**src/rtl/mem_bus_arbiter_if.sv**
```systemverilog
// Request/response bundle between the fetch port, the mem-stage port and the single-port RAM.
// master is the arbiter's view; slave is the requester/RAM side.
interface mem_bus_arbiter_if #(
  parameter int ADDR_W = 32,
  parameter int DATA_W = 32
);
  logic                  if_req;
  logic [ADDR_W-1:0]     if_addr;
  logic [DATA_W-1:0]     if_rdata;
  logic                  if_ack;
  logic                  if_stall;
  logic                  mem_req;
  logic [ADDR_W-1:0]     mem_addr;
  logic [DATA_W/8-1:0]   mem_we;
  logic [DATA_W-1:0]     mem_wdata;
  logic [DATA_W-1:0]     mem_rdata;
  logic                  mem_ack;
  logic                  mem_stall;
  logic                  ram_ce;
  logic [ADDR_W-1:0]     ram_addr;
  logic [DATA_W/8-1:0]   ram_we;
  logic [DATA_W-1:0]     ram_wdata;
  logic [DATA_W-1:0]     ram_rdata;

  modport master (
    input  if_req, if_addr, mem_req, mem_addr, mem_we, mem_wdata, ram_rdata,
    output if_rdata, if_ack, if_stall, mem_rdata, mem_ack, mem_stall,
           ram_ce, ram_addr, ram_we, ram_wdata
  );

  modport slave (
    output if_req, if_addr, mem_req, mem_addr, mem_we, mem_wdata, ram_rdata,
    input  if_rdata, if_ack, if_stall, mem_rdata, mem_ack, mem_stall,
           ram_ce, ram_addr, ram_we, ram_wdata
  );
endinterface

```
**src/rtl/mem_bus_arbiter.sv**
```systemverilog
// Arbitrates fetch and mem-stage requests onto one single-port RAM (IDLE -> ACCESS -> RESP).
// Define MEM_ARB_RR_EN for round-robin on simultaneous requests; default is mem-port priority.
module mem_bus_arbiter #(
  parameter int ADDR_W = 32,
  parameter int DATA_W = 32
) (
  input logic              clk,
  input logic              rst,
  mem_bus_arbiter_if.master bus
);

  localparam int BE_W = DATA_W / 8;

  typedef enum logic [1:0] {
    IDLE   = 2'd0,
    ACCESS = 2'd1,
    RESP   = 2'd2
  } state_t;

  state_t              state;
  logic                owner_mem;
  logic [DATA_W-1:0]   if_rdata_hold;
  logic [DATA_W-1:0]   mem_rdata_hold;
  logic                cand_if;
  logic                cand_mem;
  logic                grant_valid;
  logic                grant_mem;
  logic                resp_read;
`ifdef MEM_ARB_RR_EN
  logic                last_mem;
`endif

  // Grant decision; the port being acked in RESP may not win again immediately.
  always_comb begin
    cand_if  = bus.if_req;
    cand_mem = bus.mem_req;
    if (state == RESP) begin
      if (owner_mem) begin
        cand_mem = 1'b0;
      end else begin
        cand_if = 1'b0;
      end
    end else begin
      cand_if  = bus.if_req;
      cand_mem = bus.mem_req;
    end
    grant_valid = ((state == IDLE) || (state == RESP)) && (cand_if || cand_mem);
`ifdef MEM_ARB_RR_EN
    if (cand_if && cand_mem) begin
      grant_mem = ~last_mem;
    end else begin
      grant_mem = cand_mem;
    end
`else
    grant_mem = cand_mem;
`endif
  end

  // RAM read data is only valid in RESP, so it is steered straight out alongside the ack.
  assign resp_read     = (state == RESP) && (bus.ram_we == {BE_W{1'b0}});
  assign bus.if_rdata  = (resp_read && !owner_mem) ? bus.ram_rdata : if_rdata_hold;
  assign bus.mem_rdata = (resp_read &&  owner_mem) ? bus.ram_rdata : mem_rdata_hold;
  assign bus.if_stall  = bus.if_req  & ~bus.if_ack;
  assign bus.mem_stall = bus.mem_req & ~bus.mem_ack;

  // Arbiter FSM with registered RAM command and acks.
  always_ff @(posedge clk) begin
    if (rst) begin
      state          <= IDLE;
      owner_mem      <= 1'b0;
      bus.ram_ce     <= 1'b0;
      bus.ram_addr   <= {ADDR_W{1'b0}};
      bus.ram_we     <= {BE_W{1'b0}};
      bus.ram_wdata  <= {DATA_W{1'b0}};
      bus.if_ack     <= 1'b0;
      bus.mem_ack    <= 1'b0;
      if_rdata_hold  <= {DATA_W{1'b0}};
      mem_rdata_hold <= {DATA_W{1'b0}};
`ifdef MEM_ARB_RR_EN
      last_mem       <= 1'b0;
`endif
    end else begin
      bus.ram_ce  <= 1'b0;
      bus.if_ack  <= 1'b0;
      bus.mem_ack <= 1'b0;
      case (state)
        IDLE, RESP: begin
          if (resp_read) begin
            if (owner_mem) begin
              mem_rdata_hold <= bus.ram_rdata;
            end else begin
              if_rdata_hold <= bus.ram_rdata;
            end
          end
          if (grant_valid) begin
            state      <= ACCESS;
            bus.ram_ce <= 1'b1;
            owner_mem  <= grant_mem;
`ifdef MEM_ARB_RR_EN
            last_mem   <= grant_mem;
`endif
            if (grant_mem) begin
              bus.ram_addr  <= bus.mem_addr;
              bus.ram_we    <= bus.mem_we;
              bus.ram_wdata <= bus.mem_wdata;
            end else begin
              bus.ram_addr  <= bus.if_addr;
              bus.ram_we    <= {BE_W{1'b0}};
              bus.ram_wdata <= {DATA_W{1'b0}};
            end
          end else begin
            state <= IDLE;
          end
        end
        ACCESS: begin
          state <= RESP;
          if (owner_mem) begin
            bus.mem_ack <= 1'b1;
          end else begin
            bus.if_ack <= 1'b1;
          end
        end
        default: begin
          state <= IDLE;
        end
      endcase
    end
  end

endmodule

```
**src/flat_wrapper.sv**
```systemverilog
// flat-port wrapper written by rule: the top's interface ports become plain ports
module mem_bus_arbiter_flat 
#(
  parameter int ADDR_W = 32,
  parameter int DATA_W = 32
)
  (clk, rst, bus_if_req, bus_if_addr, bus_mem_req, bus_mem_addr, bus_mem_we, bus_mem_wdata, bus_ram_rdata, bus_if_rdata, bus_if_ack, bus_if_stall, bus_mem_rdata, bus_mem_ack, bus_mem_stall, bus_ram_ce, bus_ram_addr, bus_ram_we, bus_ram_wdata);
  mem_bus_arbiter_if #(.ADDR_W(ADDR_W), .DATA_W(DATA_W)) bus_i ();
  input logic clk;
  input logic rst;
  input wire logic [$bits(bus_i.if_req)-1:0] bus_if_req;
  input wire logic [$bits(bus_i.if_addr)-1:0] bus_if_addr;
  input wire logic [$bits(bus_i.mem_req)-1:0] bus_mem_req;
  input wire logic [$bits(bus_i.mem_addr)-1:0] bus_mem_addr;
  input wire logic [$bits(bus_i.mem_we)-1:0] bus_mem_we;
  input wire logic [$bits(bus_i.mem_wdata)-1:0] bus_mem_wdata;
  input wire logic [$bits(bus_i.ram_rdata)-1:0] bus_ram_rdata;
  output wire logic [$bits(bus_i.if_rdata)-1:0] bus_if_rdata;
  output wire logic [$bits(bus_i.if_ack)-1:0] bus_if_ack;
  output wire logic [$bits(bus_i.if_stall)-1:0] bus_if_stall;
  output wire logic [$bits(bus_i.mem_rdata)-1:0] bus_mem_rdata;
  output wire logic [$bits(bus_i.mem_ack)-1:0] bus_mem_ack;
  output wire logic [$bits(bus_i.mem_stall)-1:0] bus_mem_stall;
  output wire logic [$bits(bus_i.ram_ce)-1:0] bus_ram_ce;
  output wire logic [$bits(bus_i.ram_addr)-1:0] bus_ram_addr;
  output wire logic [$bits(bus_i.ram_we)-1:0] bus_ram_we;
  output wire logic [$bits(bus_i.ram_wdata)-1:0] bus_ram_wdata;
  assign bus_i.if_req = bus_if_req;
  assign bus_i.if_addr = bus_if_addr;
  assign bus_i.mem_req = bus_mem_req;
  assign bus_i.mem_addr = bus_mem_addr;
  assign bus_i.mem_we = bus_mem_we;
  assign bus_i.mem_wdata = bus_mem_wdata;
  assign bus_i.ram_rdata = bus_ram_rdata;
  assign bus_if_rdata = bus_i.if_rdata;
  assign bus_if_ack = bus_i.if_ack;
  assign bus_if_stall = bus_i.if_stall;
  assign bus_mem_rdata = bus_i.mem_rdata;
  assign bus_mem_ack = bus_i.mem_ack;
  assign bus_mem_stall = bus_i.mem_stall;
  assign bus_ram_ce = bus_i.ram_ce;
  assign bus_ram_addr = bus_i.ram_addr;
  assign bus_ram_we = bus_i.ram_we;
  assign bus_ram_wdata = bus_i.ram_wdata;
  mem_bus_arbiter #(.ADDR_W(ADDR_W), .DATA_W(DATA_W)) u_core (.clk(clk), .rst(rst), .bus(bus_i));
endmodule
```
**config.mk**
```make
export PLATFORM = ihp-sg13g2
export DESIGN_NAME = mem_bus_arbiter_flat
export DESIGN_NICKNAME = d
export VERILOG_FILES = /design/src/rtl/mem_bus_arbiter_if.sv /design/src/rtl/mem_bus_arbiter.sv /design/src/flat_wrapper.sv
export SDC_FILE = /design/constraint.sdc
export NUM_CORES = 1
export LEC_CHECK = 0
export BUFFER_PORTS_ARGS = -buffer_cell sg13g2_buf_2
export CAP_MARGIN = 20
export CORE_UTILIZATION = 49
export CTS_BUF_LIST = sg13g2_buf_8
export DETAILED_ROUTE_END_ITERATION = 10
export PLACE_DENSITY_LB_ADDON = 0.3
export SLEW_MARGIN = 15
export SYNTH_ARGS = -nofsm -noshare
export SYNTH_HDL_FRONTEND = slang
export SYNTH_SLANG_ARGS = --single-unit
```
**constraint.sdc**
```tcl
create_clock -name clk -period 3.3 [get_ports clk]
set_clock_uncertainty 0.1 [all_clocks]
set_input_delay 0.33 -clock clk [delete_from_list [all_inputs] [get_ports clk]]
set_output_delay 0.33 -clock clk [all_outputs]
set_load 0.01 [all_outputs]
```
==> results of run 1 <==
sequential cells by signal (all words and copies together) (netlist names):
register               cells
u_core.bus.if_ack          1
u_core.bus.mem_ack         1
u_core.bus.ram_addr       32
u_core.bus.ram_ce          1
u_core.bus.ram_wdata      32
u_core.bus.ram_we          4
u_core.if_rdata_hold      32
u_core.mem_rdata_hold     32
u_core.owner_mem           1
u_core.state               2
critical path: stages, from the launching register on:
cell	delay, ps
sg13g2_dfrbpq_1	190
sg13g2_nor4_2	170
sg13g2_and4_1	300
sg13g2_buf_1	250
sg13g2_buf_1	220
sg13g2_mux2_2	230
sg13g2_buf_2	100
worst max-delay path by stage:
stage	start	endpoint	slack (ps)
after floorplan	u_core.bus.ram_we[3]	bus_if_rdata[23]	1960
after global placement	bus_if_req	u_core.bus.ram_addr[9]	1410
after detailed placement	bus_if_req	u_core.bus.ram_addr[9]	1380
after CTS	u_core.bus.ram_we[0]	bus_if_rdata[25]	1060
after global routing	u_core.bus.ram_we[0]	bus_mem_rdata[19]	920
final	u_core.bus.ram_we[0]	bus_if_rdata[25]	1100
power breakdown:
part           total (uW)  internal [uW]  switching [uW]
clock                1640           1090             545
combinational         386            185             201
sequential           2400           2370            28.3
total                4430           3650             774
cells in the final DEF, fill, tap and decap left out, types with 2 or more instances in the layout:
cell type        Yosys  layout
sg13g2_a21o_1       34      34
sg13g2_mux2_2       11      11
sg13g2_nor2_1        2       2
sg13g2_and2_1        3       3
sg13g2_o21ai_1      37      37
sg13g2_mux2_1       53      53
sg13g2_nor3_1       34      34
sg13g2_tiehi         1     138
sg13g2_dfrbpq_1    138     138
sg13g2_nand2_1      36      36
sg13g2_a221oi_1      2       2
sg13g2_buf_1        17      77
sg13g2_inv_1        72      82
sg13g2_buf_2        24     272
sg13g2_buf_8         8      49
sg13g2_a21oi_1      33      33
sg13g2_nor2b_2      20      20
sg13g2_nor2b_1      45      45
sg13g2_and4_1       33      33
sg13g2_nand3_1      32      32
logic make-up after synthesis:
kind of cell | Yosys count | synth area share, %
buffers and inverters | 130 | 9.30
flip-flops | 138 | 54.9
other | 1 | 0.0590
AO/OA/AOI/OAI | 107 | 9.02
AND/OR/NAND/NOR | 210 | 17.1
multiplexers | 64 | 9.59
cell type report:
class | count | area, sq um
flip-flops and latches | 138 | 6760
fillers | 1193 | 7690
clock buffers | 49 | 1160
clock inverters | 10 | 54.4
multi-input cells | 381 | 4400
inverters | 72 | 392
tie cells | 138 | 1000
repair buffers | 349 | 3030
layer usage:
layer,share of wire [%],wire length (um),vias up,GRT usage [%]
Metal3,45,12600,36,15.9
Metal1,-,-,3117,-
Metal2,54,15300,2546,24.5
Metal5,0,0,-,0
Metal4,0.70,196,0,0
per-stage QoR:
step | instance area [sq um] | total power, uW | worst slack, ps
2_1_floorplan | 13300 | 2640 | 1960
3_3_place_gp | 15600 | 2800 | 1410
3_5_place_dp | 15600 | 2800 | 1380
4_1_cts | 16800 | 4440 | 1060
5_1_grt | 16800 | 4580 | 916
6_report | 16800 | 4430 | 1100
==> metrics.txt, run 1 <==
# TYPE chip_impl_metric gauge
chip_impl_info{name="root_buffer",value="sg13g2_buf_8"} 1
chip_impl_metric{name="seq_area_frac_synth",unit="%"} 54.9
chip_impl_info{name="worst_r2r_endpoint",value="u_core.bus.ram_addr[1]"} 1
chip_impl_metric{name="hold_fix_buffers_at_cts",unit=""} 0
chip_impl_metric{name="post_synth_num_cell_types",unit=""} 28
chip_impl_metric{name="clk-insertion-delay-late",unit="ps"} 300
chip_impl_metric{name="clkSinkCount",unit=""} 138
chip_impl_metric{name="setup_viol",unit=""} 0
chip_impl_metric{name="drc",unit=""} 0
chip_impl_metric{name="post_cts_sizing_count",unit=""} 0
chip_impl_metric{name="dp.cells",unit=""} 1078
chip_impl_metric{name="port-buffer-count",unit=""} 272
chip_impl_metric{name="routedWlPerCell",unit="um"} 24.7
chip_impl_metric{name="layout-area-overhead-vs-synth",unit="%"} 36.4
chip_impl_metric{name="synth.yosys.warnings",unit=""} 1
chip_impl_metric{name="timing.final.hold_violations",unit=""} 0
chip_impl_metric{name="cts_setup_buffers",unit=""} 0
chip_impl_metric{name="critical_path.max_fanout",unit=""} 7
chip_impl_metric{name="final_core_util",unit="%"} 68.6
chip_impl_metric{name="fanout_violations",unit=""} 1
chip_impl_info{name="min_from",value="bus_mem_wdata[24]"} 1
chip_impl_info{name="kind_of_end_point_of_the_critical_path",value="output port"} 1
chip_impl_metric{name="num_rows",unit=""} 41
chip_impl_metric{name="post-route-min-period",unit="ps"} 2200
chip_impl_metric{name="hold-path-cell-count",unit=""} 3
chip_impl_metric{name="dr_iter_0_viols",unit=""} 254
chip_impl_metric{name="clockBufferDepth",unit=""} 3
chip_impl_metric{name="maximum_number_of_pins_on_one_net_before_global_route_repair",unit=""} 17
chip_impl_info{name="post-synth-top-count-cell",value="sg13g2_dfrbpq_1"} 1
chip_impl_metric{name="fin_hold_ws",unit="ps"} 85.5
chip_impl_metric{name="grt_first_pass_wirelength",unit="mm"} 42.1
chip_impl_metric{name="gpl.final_weighted_congestion",unit=""} 0.579
chip_impl_metric{name="total_nets_final",unit=""} 1265
chip_impl_metric{name="core_region_area",unit="sq um"} 24500
chip_impl_metric{name="die_height",unit="um"} 194
chip_impl_metric{name="cts_inserted_buffers",unit=""} 49
chip_impl_info{name="synth.area.top_cells",value="sg13g2_dfrbpq_1 (55%), sg13g2_mux2_1 (7.8%), sg13g2_and4_1 (3.9%), sg13g2_a21o_1 (3.5%), sg13g2_nor2b_1 (3.3%)"} 1
chip_impl_metric{name="yosysTopAreaCellShare",unit="%"} 54.9
chip_impl_info{name="worst_setup_path_start_kind",value="register"} 1
chip_impl_metric{name="design.die.area",unit="sq um"} 37400
chip_impl_metric{name="final_max_slew_viol_count",unit=""} 0
chip_impl_metric{name="number_of_detailed_routing_iterations_run_before_antenna_repair",unit=""} 4
chip_impl_info{name="outcome",value="finished, violations left"} 1
chip_impl_metric{name="gr-total-overflow",unit=""} 0
chip_impl_metric{name="timing_worst_slew_pin_value",unit="ps"} 412
chip_impl_metric{name="critPathArrivalTime",unit="ps"} 1770
chip_impl_info{name="violations",value="fanout limit"} 1
chip_impl_info{name="rsz0062_at_grt",value="no"} 1
chip_impl_metric{name="final_layout_size_suffix_gt1_share",unit="%"} 31.1
chip_impl_metric{name="post_synthesis_sequential_element_count",unit=""} 138
chip_impl_metric{name="r2r_cells",unit=""} 8
chip_impl_metric{name="syn-cell-area",unit="sq um"} 12300
chip_impl_info{name="worst_r2r_startpoint",value="u_core.state[1]"} 1
chip_impl_info{name="yosys-top-cells-count",value="sg13g2_dfrbpq_1 (138), sg13g2_inv_1 (72), sg13g2_mux2_1 (53), sg13g2_nor2b_1 (45), sg13g2_o21ai_1 (37)"} 1
chip_impl_metric{name="grt.total_usage",unit="%"} 9.88
chip_impl_metric{name="dp_hpwl",unit="mm"} 22.8
chip_impl_metric{name="ioPinCount",unit=""} 273
chip_impl_info{name="worstHoldPathType",value="in2reg"} 1
chip_impl_metric{name="post-route-period-util",unit="%"} 66.5
chip_impl_info{name="yosys_most_used_dff",value="sg13g2_dfrbpq_1"} 1
chip_impl_metric{name="vias",unit=""} 5699
chip_impl_info{name="worst_hold_path.endpoint",value="u_core.bus.ram_wdata[24]"} 1
chip_impl_metric{name="wirelength",unit="mm"} 28.1
chip_impl_metric{name="drt.antenna.violating_nets",unit=""} 0
chip_impl_metric{name="count_of_maximum_capacitance_violations",unit=""} 0
chip_impl_metric{name="critPathRequiredTime",unit="ps"} 2870
chip_impl_metric{name="internal_reg_to_reg_setup_slack",unit="ps"} 1520
chip_impl_metric{name="grt_antenna_before_repair",unit=""} 0
chip_impl_info{name="timing_worst_setup_path_type",value="reg2out"} 1
chip_impl_metric{name="syn-instance-count",unit=""} 650
chip_impl_metric{name="dieWidth",unit="um"} 194
chip_impl_info{name="cts_tree",value="done"} 1
chip_impl_metric{name="diodes",unit=""} 0
chip_impl_metric{name="fin_tns_setup",unit="ps"} 0
chip_impl_metric{name="p_per_area",unit="nW/um^2"} 264
chip_impl_metric{name="ctsHtreeMaxLevel",unit=""} 5
chip_impl_metric{name="floorplan.initialDensity",unit="%"} 50.3
chip_impl_metric{name="first_global_vias",unit=""} 6202
chip_impl_metric{name="achievable_freq",unit="GHz"} 0.456
chip_impl_metric{name="vdd.ir_drop.worst",unit="mV"} 2.67
chip_impl_metric{name="cellLeakagePower",unit="uW"} 0.591
chip_impl_info{name="synthDominantAreaCellType",value="sg13g2_dfrbpq_1"} 1
chip_impl_metric{name="clk_transition_reported_paths",unit="ps"} 30
chip_impl_metric{name="final-instance-count-excl-fill",unit=""} 1137
chip_impl_metric{name="drt-vias-per-instance",unit=""} 5.01
chip_impl_metric{name="tap_cells",unit=""} 0
chip_impl_metric{name="synthesis.area_per_instance",unit="sq um"} 18.9
chip_impl_metric{name="slew_headroom",unit="%"} 83.6
Note: power is estimated with default switching activity, not from simulation.
==> inputs of run 2 (changes only) <==
--- a/config.mk
+++ b/config.mk
@@ -5,9 +5,10 @@
 export SDC_FILE = /design/constraint.sdc
 export NUM_CORES = 1
 export LEC_CHECK = 0
+export ABC_AREA = 1
 export BUFFER_PORTS_ARGS = -buffer_cell sg13g2_buf_2
 export CAP_MARGIN = 20
-export CORE_UTILIZATION = 49
+export CORE_UTILIZATION = 48
 export CTS_BUF_LIST = sg13g2_buf_8
 export DETAILED_ROUTE_END_ITERATION = 10
 export PLACE_DENSITY_LB_ADDON = 0.3
==> constraint.sdc (replaced) <==
create_clock -name clk -period 1.8 [get_ports clk]
set_clock_uncertainty 0.1 [all_clocks]
set_input_delay 0.18 -clock clk [delete_from_list [all_inputs] [get_ports clk]]
set_output_delay 0.18 -clock clk [all_outputs]
set_load 0.01 [all_outputs]
==> run 2 against run 1 <==
  * The flow still finishes with violations (fanout limit)
  * Wire length increased by 17%
  * Setup slack got worse by 980 ps
  * Sequential power increased by 85%
  * Non-clock buffer count increased by 70
  * Register-to-register slack got worse by 1200 ps
  * Area after synthesis increased by 11%
  * Sequential cell count unchanged
  * Utilization decreased by 0.60 points
  * Sequential share of layout area decreased by 4.7 points
  * Worst hold slack got worse by 29 ps
  * Critical path type unchanged
  * Largest cell class unchanged
==> metrics.txt, run 2 <==
# TYPE chip_impl_metric gauge
chip_impl_metric{name="routedWlPerCell",unit="um"} 20.9
chip_impl_metric{name="port-buffer-count",unit=""} 272
chip_impl_info{name="synth.area.top_cells",value="sg13g2_dfrbpq_1 (49%), sg13g2_nand2_1 (16%), sg13g2_nand3_1 (8.7%), sg13g2_inv_1 (7.9%), sg13g2_nor2_1 (4.6%)"} 1
chip_impl_info{name="kind_of_end_point_of_the_critical_path",value="output port"} 1
chip_impl_info{name="worstHoldPathType",value="in2reg"} 1
chip_impl_info{name="critical_path.slowest_cell",value="sg13g2_dfrbpq_1"} 1
chip_impl_metric{name="gr-total-overflow",unit=""} 0
chip_impl_metric{name="relative_contribution_of_combinational_cells_to_total_power",unit="%"} 11.5
chip_impl_metric{name="diodes",unit=""} 0
chip_impl_metric{name="hold-path-cell-count",unit=""} 5
chip_impl_metric{name="post-route-period-util",unit="%"} 93.0
chip_impl_metric{name="setup_viol",unit=""} 0
chip_impl_metric{name="internal_reg_to_reg_setup_slack",unit="ps"} 340
chip_impl_metric{name="seq_area_frac_synth",unit="%"} 49.5
chip_impl_info{name="min_from",value="bus_if_addr[9]"} 1
chip_impl_metric{name="slew_headroom",unit="%"} 89.7
chip_impl_metric{name="seqPwrFrac",unit="%"} 52.8
chip_impl_info{name="post-synth-top-count-cell",value="sg13g2_nand2_1"} 1
chip_impl_metric{name="share_clk_of_total_power",unit="%"} 35.8
chip_impl_metric{name="routedLengthmetal2",unit="mm"} 17.5
chip_impl_metric{name="layout-area-overhead-vs-synth",unit="%"} 39.1
chip_impl_info{name="yosys-top-cells-count",value="sg13g2_nand2_1 (300), sg13g2_inv_1 (198), sg13g2_dfrbpq_1 (138), sg13g2_nand3_1 (131), sg13g2_nor2_1 (86)"} 1
chip_impl_metric{name="cts_inserted_buffers",unit=""} 49
chip_impl_metric{name="power.share.switching",unit="%"} 19.1
chip_impl_metric{name="switching_power",unit="uW"} 1600
chip_impl_metric{name="grt.total_usage",unit="%"} 10.5
chip_impl_metric{name="vias",unit=""} 7487
chip_impl_info{name="layout.cells.most_common_list",value="sg13g2_nand2_1 (299), sg13g2_buf_2 (288), sg13g2_inv_1 (207)"} 1
chip_impl_metric{name="timing.final.hold_violations",unit=""} 0
chip_impl_metric{name="cellLeakagePower",unit="uW"} 0.670
chip_impl_info{name="worst_r2r_startpoint",value="u_core.owner_mem"} 1
chip_impl_metric{name="stdcell_area",unit="sq um"} 19000
chip_impl_info{name="cts_tree",value="done"} 1
chip_impl_metric{name="synth.yosys.warnings",unit=""} 1
chip_impl_info{name="path_cells",value="buf_2, buf_1, buf_1, nand3_1, nand2_1, inv_1, buf_2"} 1
chip_impl_metric{name="num_rows",unit=""} 44
chip_impl_metric{name="number_of_detailed_routing_iterations_run_before_antenna_repair",unit=""} 4
chip_impl_metric{name="post_synth_num_cell_types",unit=""} 22
chip_impl_metric{name="drt.antenna.violating_nets",unit=""} 0
chip_impl_metric{name="final_critical_path_setup_slack",unit="ps"} 126
chip_impl_info{name="worst_setup_path_start_kind",value="register"} 1
chip_impl_metric{name="count_of_maximum_capacitance_violations",unit=""} 0
chip_impl_metric{name="p_int",unit="uW"} 6790
chip_impl_metric{name="ctsHtreeMaxLevel",unit=""} 5
chip_impl_metric{name="yosysTopAreaCellShare",unit="%"} 49.5
chip_impl_metric{name="vdd.ir_drop.worst",unit="mV"} 7.20
chip_impl_metric{name="drc",unit=""} 0
chip_impl_metric{name="syn-instance-count",unit=""} 1016
chip_impl_metric{name="grt_antenna_before_repair",unit=""} 0
chip_impl_metric{name="metal3_length",unit="mm"} 14.3
chip_impl_metric{name="final_max_slew_viol_count",unit=""} 0
chip_impl_metric{name="dpl-instance-area",unit="sq um"} 17000
chip_impl_metric{name="post-place-ws",unit="ps"} 297
chip_impl_info{name="violations",value="fanout limit"} 1
chip_impl_metric{name="die_height",unit="um"} 204
chip_impl_metric{name="gpl.final_weighted_congestion",unit=""} 0.593
chip_impl_metric{name="clkSinkCount",unit=""} 138
chip_impl_info{name="final_common_cell",value="sg13g2_nand2_1"} 1
chip_impl_metric{name="total_nets_final",unit=""} 1694
chip_impl_info{name="worst_hold_path.endpoint",value="u_core.bus.ram_addr[9]"} 1
chip_impl_metric{name="ioPinCount",unit=""} 273
chip_impl_info{name="root_buffer",value="sg13g2_buf_8"} 1
chip_impl_info{name="worst_r2r_endpoint",value="u_core.bus.ram_addr[8]"} 1
chip_impl_metric{name="critPathRequiredTime",unit="ps"} 1520
chip_impl_metric{name="clockBufferDepth",unit=""} 3
chip_impl_metric{name="floorplan.initialDensity",unit="%"} 48.9
chip_impl_metric{name="grt_first_pass_wirelength",unit="mm"} 50.5
chip_impl_metric{name="core_region_area",unit="sq um"} 27900
chip_impl_metric{name="layout.filler_cells",unit=""} 1467
chip_impl_metric{name="dieWidth",unit="um"} 204
chip_impl_info{name="timing_worst_setup_path_type",value="reg2out"} 1
chip_impl_info{name="outcome",value="finished, violations left"} 1
chip_impl_metric{name="syn-cell-area",unit="sq um"} 13700
chip_impl_metric{name="post-route-min-period",unit="ps"} 1670
chip_impl_metric{name="achievable_freq",unit="GHz"} 0.597
chip_impl_metric{name="critical_path.max_fanout",unit=""} 8
chip_impl_metric{name="dp_hpwl",unit="mm"} 25.2
chip_impl_metric{name="clk_transition_reported_paths",unit="ps"} 20
chip_impl_metric{name="timing_worst_slew_pin_value",unit="ps"} 259
chip_impl_metric{name="design.die.area",unit="sq um"} 41500
chip_impl_metric{name="wirelength",unit="mm"} 32.8
chip_impl_metric{name="wl_metal4",unit="um"} 957
chip_impl_metric{name="p_per_area",unit="nW/um^2"} 441
chip_impl_metric{name="critPathMaxStageDelay",unit="ps"} 260
chip_impl_metric{name="tap_cells",unit=""} 0
chip_impl_metric{name="final_layout_size_suffix_gt1_share",unit="%"} 25.4
chip_impl_metric{name="first_global_vias",unit=""} 7725
chip_impl_metric{name="post_synthesis_sequential_element_count",unit=""} 138
chip_impl_metric{name="dr_iter_0_viols",unit=""} 459
chip_impl_metric{name="synthesis.area_per_instance",unit="sq um"} 13.4
chip_impl_metric{name="drt-vias-per-instance",unit=""} 4.78
chip_impl_metric{name="critPathArrivalTime",unit="ps"} 1390
chip_impl_info{name="synthDominantAreaCellType",value="sg13g2_dfrbpq_1"} 1
chip_impl_metric{name="r2r_cells",unit=""} 8
chip_impl_info{name="yosys_most_used_dff",value="sg13g2_dfrbpq_1"} 1
chip_impl_metric{name="clk-insertion-delay-late",unit="ps"} 300
chip_impl_metric{name="fanout_violations",unit=""} 1
chip_impl_metric{name="final_core_util",unit="%"} 68.0
chip_impl_metric{name="maximum_number_of_pins_on_one_net_before_global_route_repair",unit=""} 17
run 2: changes by cell type after synthesis, moves of 9 or more:
cell,previous run,this run
sg13g2_nand2_1,36,300
sg13g2_inv_1,72,198
sg13g2_nand3_1,32,131
sg13g2_nor2_1,2,86
sg13g2_mux2_1,53,0
sg13g2_nor2_2,0,48
sg13g2_nor2b_1,45,1
sg13g2_a21o_1,34,0
sg13g2_and4_1,33,0
sg13g2_nor3_1,34,1
sg13g2_a21oi_1,33,1
sg13g2_nor2b_2,20,0
sg13g2_mux2_2,11,0
sg13g2_buf_1,17,26
run 2: final cells by class:
class	instances	area [sq um]	area share [%]
Clock buffer	49	1160	6.08
Timing Repair Buffer	419	3950	20.8
Tie cell	138	1000	5.27
Inverter	201	1140	5.98
Multi-Input combinational cell	611	4950	26.0
Clock inverter	10	54.4	0.286
Sequential cell	138	6760	35.6
run 2: metal layers:
| layer | global-route usage [%] | vias to the layer above | part of all wire [%] |
|---|---|---|---|
| Metal5 | 0 | - | 0 |
| Metal4 | 0.118 | 0 | 2.9 |
| Metal3 | 16.4 | 141 | 44 |
| Metal2 | 26.6 | 3276 | 54 |
| Metal1 | - | 4070 | - |
run 2: worst max-delay path by stage:
stage / from / to / slack (ps) / depth (start not counted)
after global routing: u_core.owner_mem / bus_mem_rdata[4] / -8 / 7
final: u_core.owner_mem / bus_mem_rdata[4] / 130 / 7
after detailed placement: u_core.state[0] / bus_if_rdata[13] / 300 / 10
after floorplan: u_core.owner_mem / u_core.bus.ram_addr[23] / 670 / 11
after global placement: u_core.state[0] / bus_mem_rdata[1] / 310 / 9
after CTS: u_core.bus.ram_we[2] / bus_if_rdata[31] / 3 / 10
run 2: timing repair:
action / CTS / global route
setup buffers: 5 / 4
setup endpoints to repair: 27 / 62
gates cloned: 0 / 0
hold buffers: 37 / 0
pin swaps: 2 / 4
endpoints found under the hold margin: 37 / 0
resized for setup: 4 / 17
run 2: critical path: cells and delay by family (launching register included):
kind / cells / cell delay [ps]
buffers and inverters: 5 / 640
flip-flops: 1 / 260
AND/OR/NAND/NOR: 2 / 210
run 2: logic make-up (layout without fill, tap and decap cells):
family / Yosys count / after routing / share of synthesized area (%)
AND/OR/NAND/NOR: 574 / 574 / 33.7
buffers and inverters: 266 / 679 / 14.3
flip-flops: 138 / 138 / 49.5
AO/OA/AOI/OAI: 37 / 37 / 2.46
other: 1 / 138 / 0.0531
run 2: stage by stage:
| stage | hold WS, ps | power [uW] | cells | TNS (ps) |
|---|---|---|---|---|
| 2_1_floorplan | 179 | 5000 | 1153 | 0 |
| 3_3_place_gp | 196 | 5330 | 1462 | 0 |
| 3_5_place_dp | 199 | 5350 | 1462 | 0 |
| 4_1_cts | 36.3 | 8410 | 1563 | 0 |
| 5_1_grt | 44.4 | 8680 | 1566 | -8.26 |
| 6_report | 56.5 | 8390 | 1566 | 0 |
run 2: power groups by stage:
stage	combinational, uW	sequential, uW	clock [uW]
final	961	4430	3000
after global routing	1070	4440	3170
after CTS	948	4430	3030
after detailed placement	889	4460	0
after global placement	879	4450	0
after floorplan	529	4470	0
==> inputs of run 3 (changes only) <==
--- a/config.mk
+++ b/config.mk
@@ -8,8 +8,7 @@
 export ABC_AREA = 1
 export BUFFER_PORTS_ARGS = -buffer_cell sg13g2_buf_2
 export CAP_MARGIN = 20
-export CORE_UTILIZATION = 48
-export CTS_BUF_LIST = sg13g2_buf_8
+export CORE_UTILIZATION = 47
 export DETAILED_ROUTE_END_ITERATION = 10
 export PLACE_DENSITY_LB_ADDON = 0.3
 export SLEW_MARGIN = 15
==> run 3 against run 2 <==
  * The flow still finishes with violations (fanout limit)
  * Wire length grew 9.8%
  * Sequential share of layout area shrank 2.2 points
  * Cell count grew 2.9%
  * Sequential power is essentially flat
  * Cell area grew 6.7%
  * Largest cell class unchanged
  * Fmax shrank 2.6%
  * Largest power group unchanged
==> metrics.txt, run 3 (synthesis results as in run 2) <==
# TYPE chip_impl_metric gauge
chip_impl_metric{name="grt.total_usage",unit="%"} 11.3
chip_impl_metric{name="routedLengthmetal2",unit="mm"} 18.9
chip_impl_metric{name="p_per_area",unit="nW/um^2"} 457
chip_impl_metric{name="maximum_number_of_pins_on_one_net_before_global_route_repair",unit=""} 17
chip_impl_metric{name="dieWidth",unit="um"} 205
chip_impl_metric{name="grt_first_pass_wirelength",unit="mm"} 54.7
chip_impl_metric{name="layout.filler_cells",unit=""} 1313
chip_impl_info{name="layout.cells.most_common_list",value="sg13g2_nand2_1 (293), sg13g2_buf_2 (287), sg13g2_inv_1 (208)"} 1
chip_impl_info{name="path_cells",value="inv_4, nand2_1, nor3_2, buf_8, buf_8, buf_2, buf_8, nand3_1, nand2_2, inv_1, buf_2"} 1
chip_impl_metric{name="timing.final.hold_violations",unit=""} 0
chip_impl_metric{name="diodes",unit=""} 0
chip_impl_metric{name="drt-vias-per-instance",unit=""} 4.93
chip_impl_metric{name="post-place-ws",unit="ps"} 200
chip_impl_metric{name="clk-insertion-delay-late",unit="ps"} 360
chip_impl_metric{name="drc",unit=""} 0
chip_impl_metric{name="num_rows",unit=""} 44
chip_impl_metric{name="floorplan.initialDensity",unit="%"} 48.3
chip_impl_metric{name="total_nets_final",unit=""} 1740
chip_impl_metric{name="achievable_freq",unit="GHz"} 0.582
chip_impl_info{name="min_from",value="rst"} 1
chip_impl_metric{name="post-route-min-period",unit="ps"} 1720
chip_impl_metric{name="critPathRequiredTime",unit="ps"} 1520
chip_impl_metric{name="clockBufferDepth",unit=""} 3
chip_impl_metric{name="gpl.final_weighted_congestion",unit=""} 0.585
chip_impl_metric{name="dp_hpwl",unit="mm"} 26.0
chip_impl_metric{name="fin_hold_ws",unit="ps"} 15.3
chip_impl_metric{name="count_of_maximum_capacitance_violations",unit=""} 0
chip_impl_metric{name="post-route-period-util",unit="%"} 95.5
chip_impl_metric{name="vdd.ir_drop.worst",unit="mV"} 6.67
chip_impl_metric{name="clkSinkCount",unit=""} 138
chip_impl_metric{name="tap_cells",unit=""} 0
chip_impl_metric{name="first_global_vias",unit=""} 8092
chip_impl_metric{name="drt.antenna.violating_nets",unit=""} 0
chip_impl_metric{name="vias",unit=""} 7954
chip_impl_metric{name="critPathMaxStageDelay",unit="ps"} 190
chip_impl_metric{name="dr_iter_0_viols",unit=""} 436
chip_impl_metric{name="gr-total-overflow",unit=""} 0
chip_impl_info{name="root_buffer",value="sg13g2_buf_8"} 1
chip_impl_metric{name="wl_metal4",unit="mm"} 1.60
chip_impl_metric{name="grt_antenna_before_repair",unit=""} 0
chip_impl_metric{name="dp.cells",unit=""} 1461
chip_impl_info{name="worst_setup_path_start_kind",value="register"} 1
chip_impl_metric{name="timing_worst_slew_pin_value",unit="ps"} 240
chip_impl_metric{name="design.die.area",unit="sq um"} 42200
chip_impl_metric{name="fanout_violations",unit=""} 1
chip_impl_metric{name="final_layout_size_suffix_gt1_share",unit="%"} 25.7
chip_impl_metric{name="final_core_util",unit="%"} 71.7
chip_impl_info{name="violations",value="fanout limit"} 1
chip_impl_metric{name="ctsHtreeMaxLevel",unit=""} 5
chip_impl_metric{name="overall_power",unit="uW"} 9260
chip_impl_info{name="critical-path-top-cell-by-count",value="sg13g2_buf_8"} 1
chip_impl_metric{name="wirelength",unit="mm"} 36.0
chip_impl_metric{name="number_of_detailed_routing_iterations_run_before_antenna_repair",unit=""} 4
chip_impl_metric{name="final-instance-count-excl-fill",unit=""} 1612
chip_impl_metric{name="routedWlPerCell",unit="um"} 22.3
chip_impl_metric{name="die_height",unit="um"} 205
chip_impl_metric{name="critical_path.max_fanout",unit=""} 8
chip_impl_metric{name="ioPinCount",unit=""} 273
chip_impl_metric{name="port-buffer-count",unit=""} 272
chip_impl_metric{name="final_critical_path_setup_slack",unit="ps"} 81.3
chip_impl_metric{name="slew_headroom",unit="%"} 90.4
chip_impl_info{name="outcome",value="finished, violations left"} 1
chip_impl_metric{name="critPathArrivalTime",unit="ps"} 1440
chip_impl_metric{name="clk_transition_reported_paths",unit="ps"} 20
chip_impl_metric{name="setup_viol",unit=""} 0
chip_impl_metric{name="metal3_length",unit="mm"} 15.5
chip_impl_info{name="cts_tree",value="done"} 1
chip_impl_metric{name="cellLeakagePower",unit="uW"} 0.662
chip_impl_metric{name="core_region_area",unit="sq um"} 28300
chip_impl_info{name="critical_path.slowest_cell",value="sg13g2_dfrbpq_1"} 1
chip_impl_info{name="final_common_cell",value="sg13g2_nand2_1"} 1
chip_impl_info{name="worstHoldPathType",value="in2reg"} 1
chip_impl_info{name="kind_of_end_point_of_the_critical_path",value="output port"} 1
chip_impl_info{name="cp-startpoint",value="u_core.state[0]"} 1
chip_impl_info{name="worst_r2r_startpoint",value="u_core.owner_mem"} 1
chip_impl_metric{name="cts_inserted_buffers",unit=""} 49
chip_impl_metric{name="final_max_slew_viol_count",unit=""} 0
chip_impl_info{name="timing_worst_setup_path_type",value="reg2out"} 1
chip_impl_metric{name="layout-area-overhead-vs-synth",unit="%"} 48.3
==> run 3: cell count changes in the layout (fill, tap and decap cells not counted) <==
cell                  change
sg13g2_nand2_1            -6
sg13g2_buf_1             -15
sg13g2_inv_2              -1
sg13g2_buf_4              +9
sg13g2_dfrbpq_2           +2
sg13g2_dlygate4sd3_1     +51
sg13g2_buf_2              -1
sg13g2_nand2_2            +6
sg13g2_dfrbpq_1           -2
sg13g2_buf_8             -14
sg13g2_buf_16            +16
sg13g2_inv_1              +1
==> run 3: power breakdown <==
group          total [uW]  switching [uW]  internal, uW
Clock                3770            1120          2650
Combinational        1070             580           488
Sequential           4430            54.2          4380
Total                9260            1750          7510
==> run 3: area by class of cell <==
cell class | count | area (sq um) | area share [%]
Clock buffer | 49 | 1500 | 7.42
Sequential cell | 138 | 6760 | 33.4
Tie cell | 138 | 1000 | 4.94
Inverter | 201 | 1130 | 5.60
Timing Repair Buffer | 465 | 4840 | 23.9
Multi-Input combinational cell | 611 | 4970 | 24.5
Clock inverter | 10 | 54.4 | 0.269
==> run 3: critical path, delay by kind of cell, from the launching register on <==
kind,cells,cell delay [ps]
buffers and inverters,7,510
AND/OR/NAND/NOR,4,380
flip-flops,1,190
==> run 3: worst paths after layout <==
check	endpoint	slack (ps)	cells after the start
min	u_core.bus.ram_wdata[28]	20	4
max	bus_if_rdata[7]	80	11
max reg2reg	u_core.bus.ram_addr[17]	90	10
min reg2reg	u_core.bus.ram_wdata[19]	210	2
==> run 3: through the flow <==
| stage | area [sq um] | setup TNS, ps |
|---|---|---|
| floorplan | 14700 | 0 |
| global placement | 17000 | 0 |
| detailed placement | 17000 | 0 |
| CTS | 20100 | 0 |
| global route | 20300 | -27.1 |
| finish | 20300 | 0 |
==> run 3: metal layers <==
metal,up-vias,share of wire (%),track usage [%]
Metal5,-,0,0
Metal1,4163,-,-
Metal2,3534,52,28.3
Metal3,257,43,17.4
Metal4,0,4.4,0.559
==> run 3: timing repair <==
action                                  in CTS  in global routing
endpoints found under the hold margin       74                  0
hold buffers                                88                  0
gates cloned                                 0                  0
pin swaps                                    2                  4
setup buffers                                4                  1
resized for setup                            6                 41
endpoints found under the setup margin      54                 73
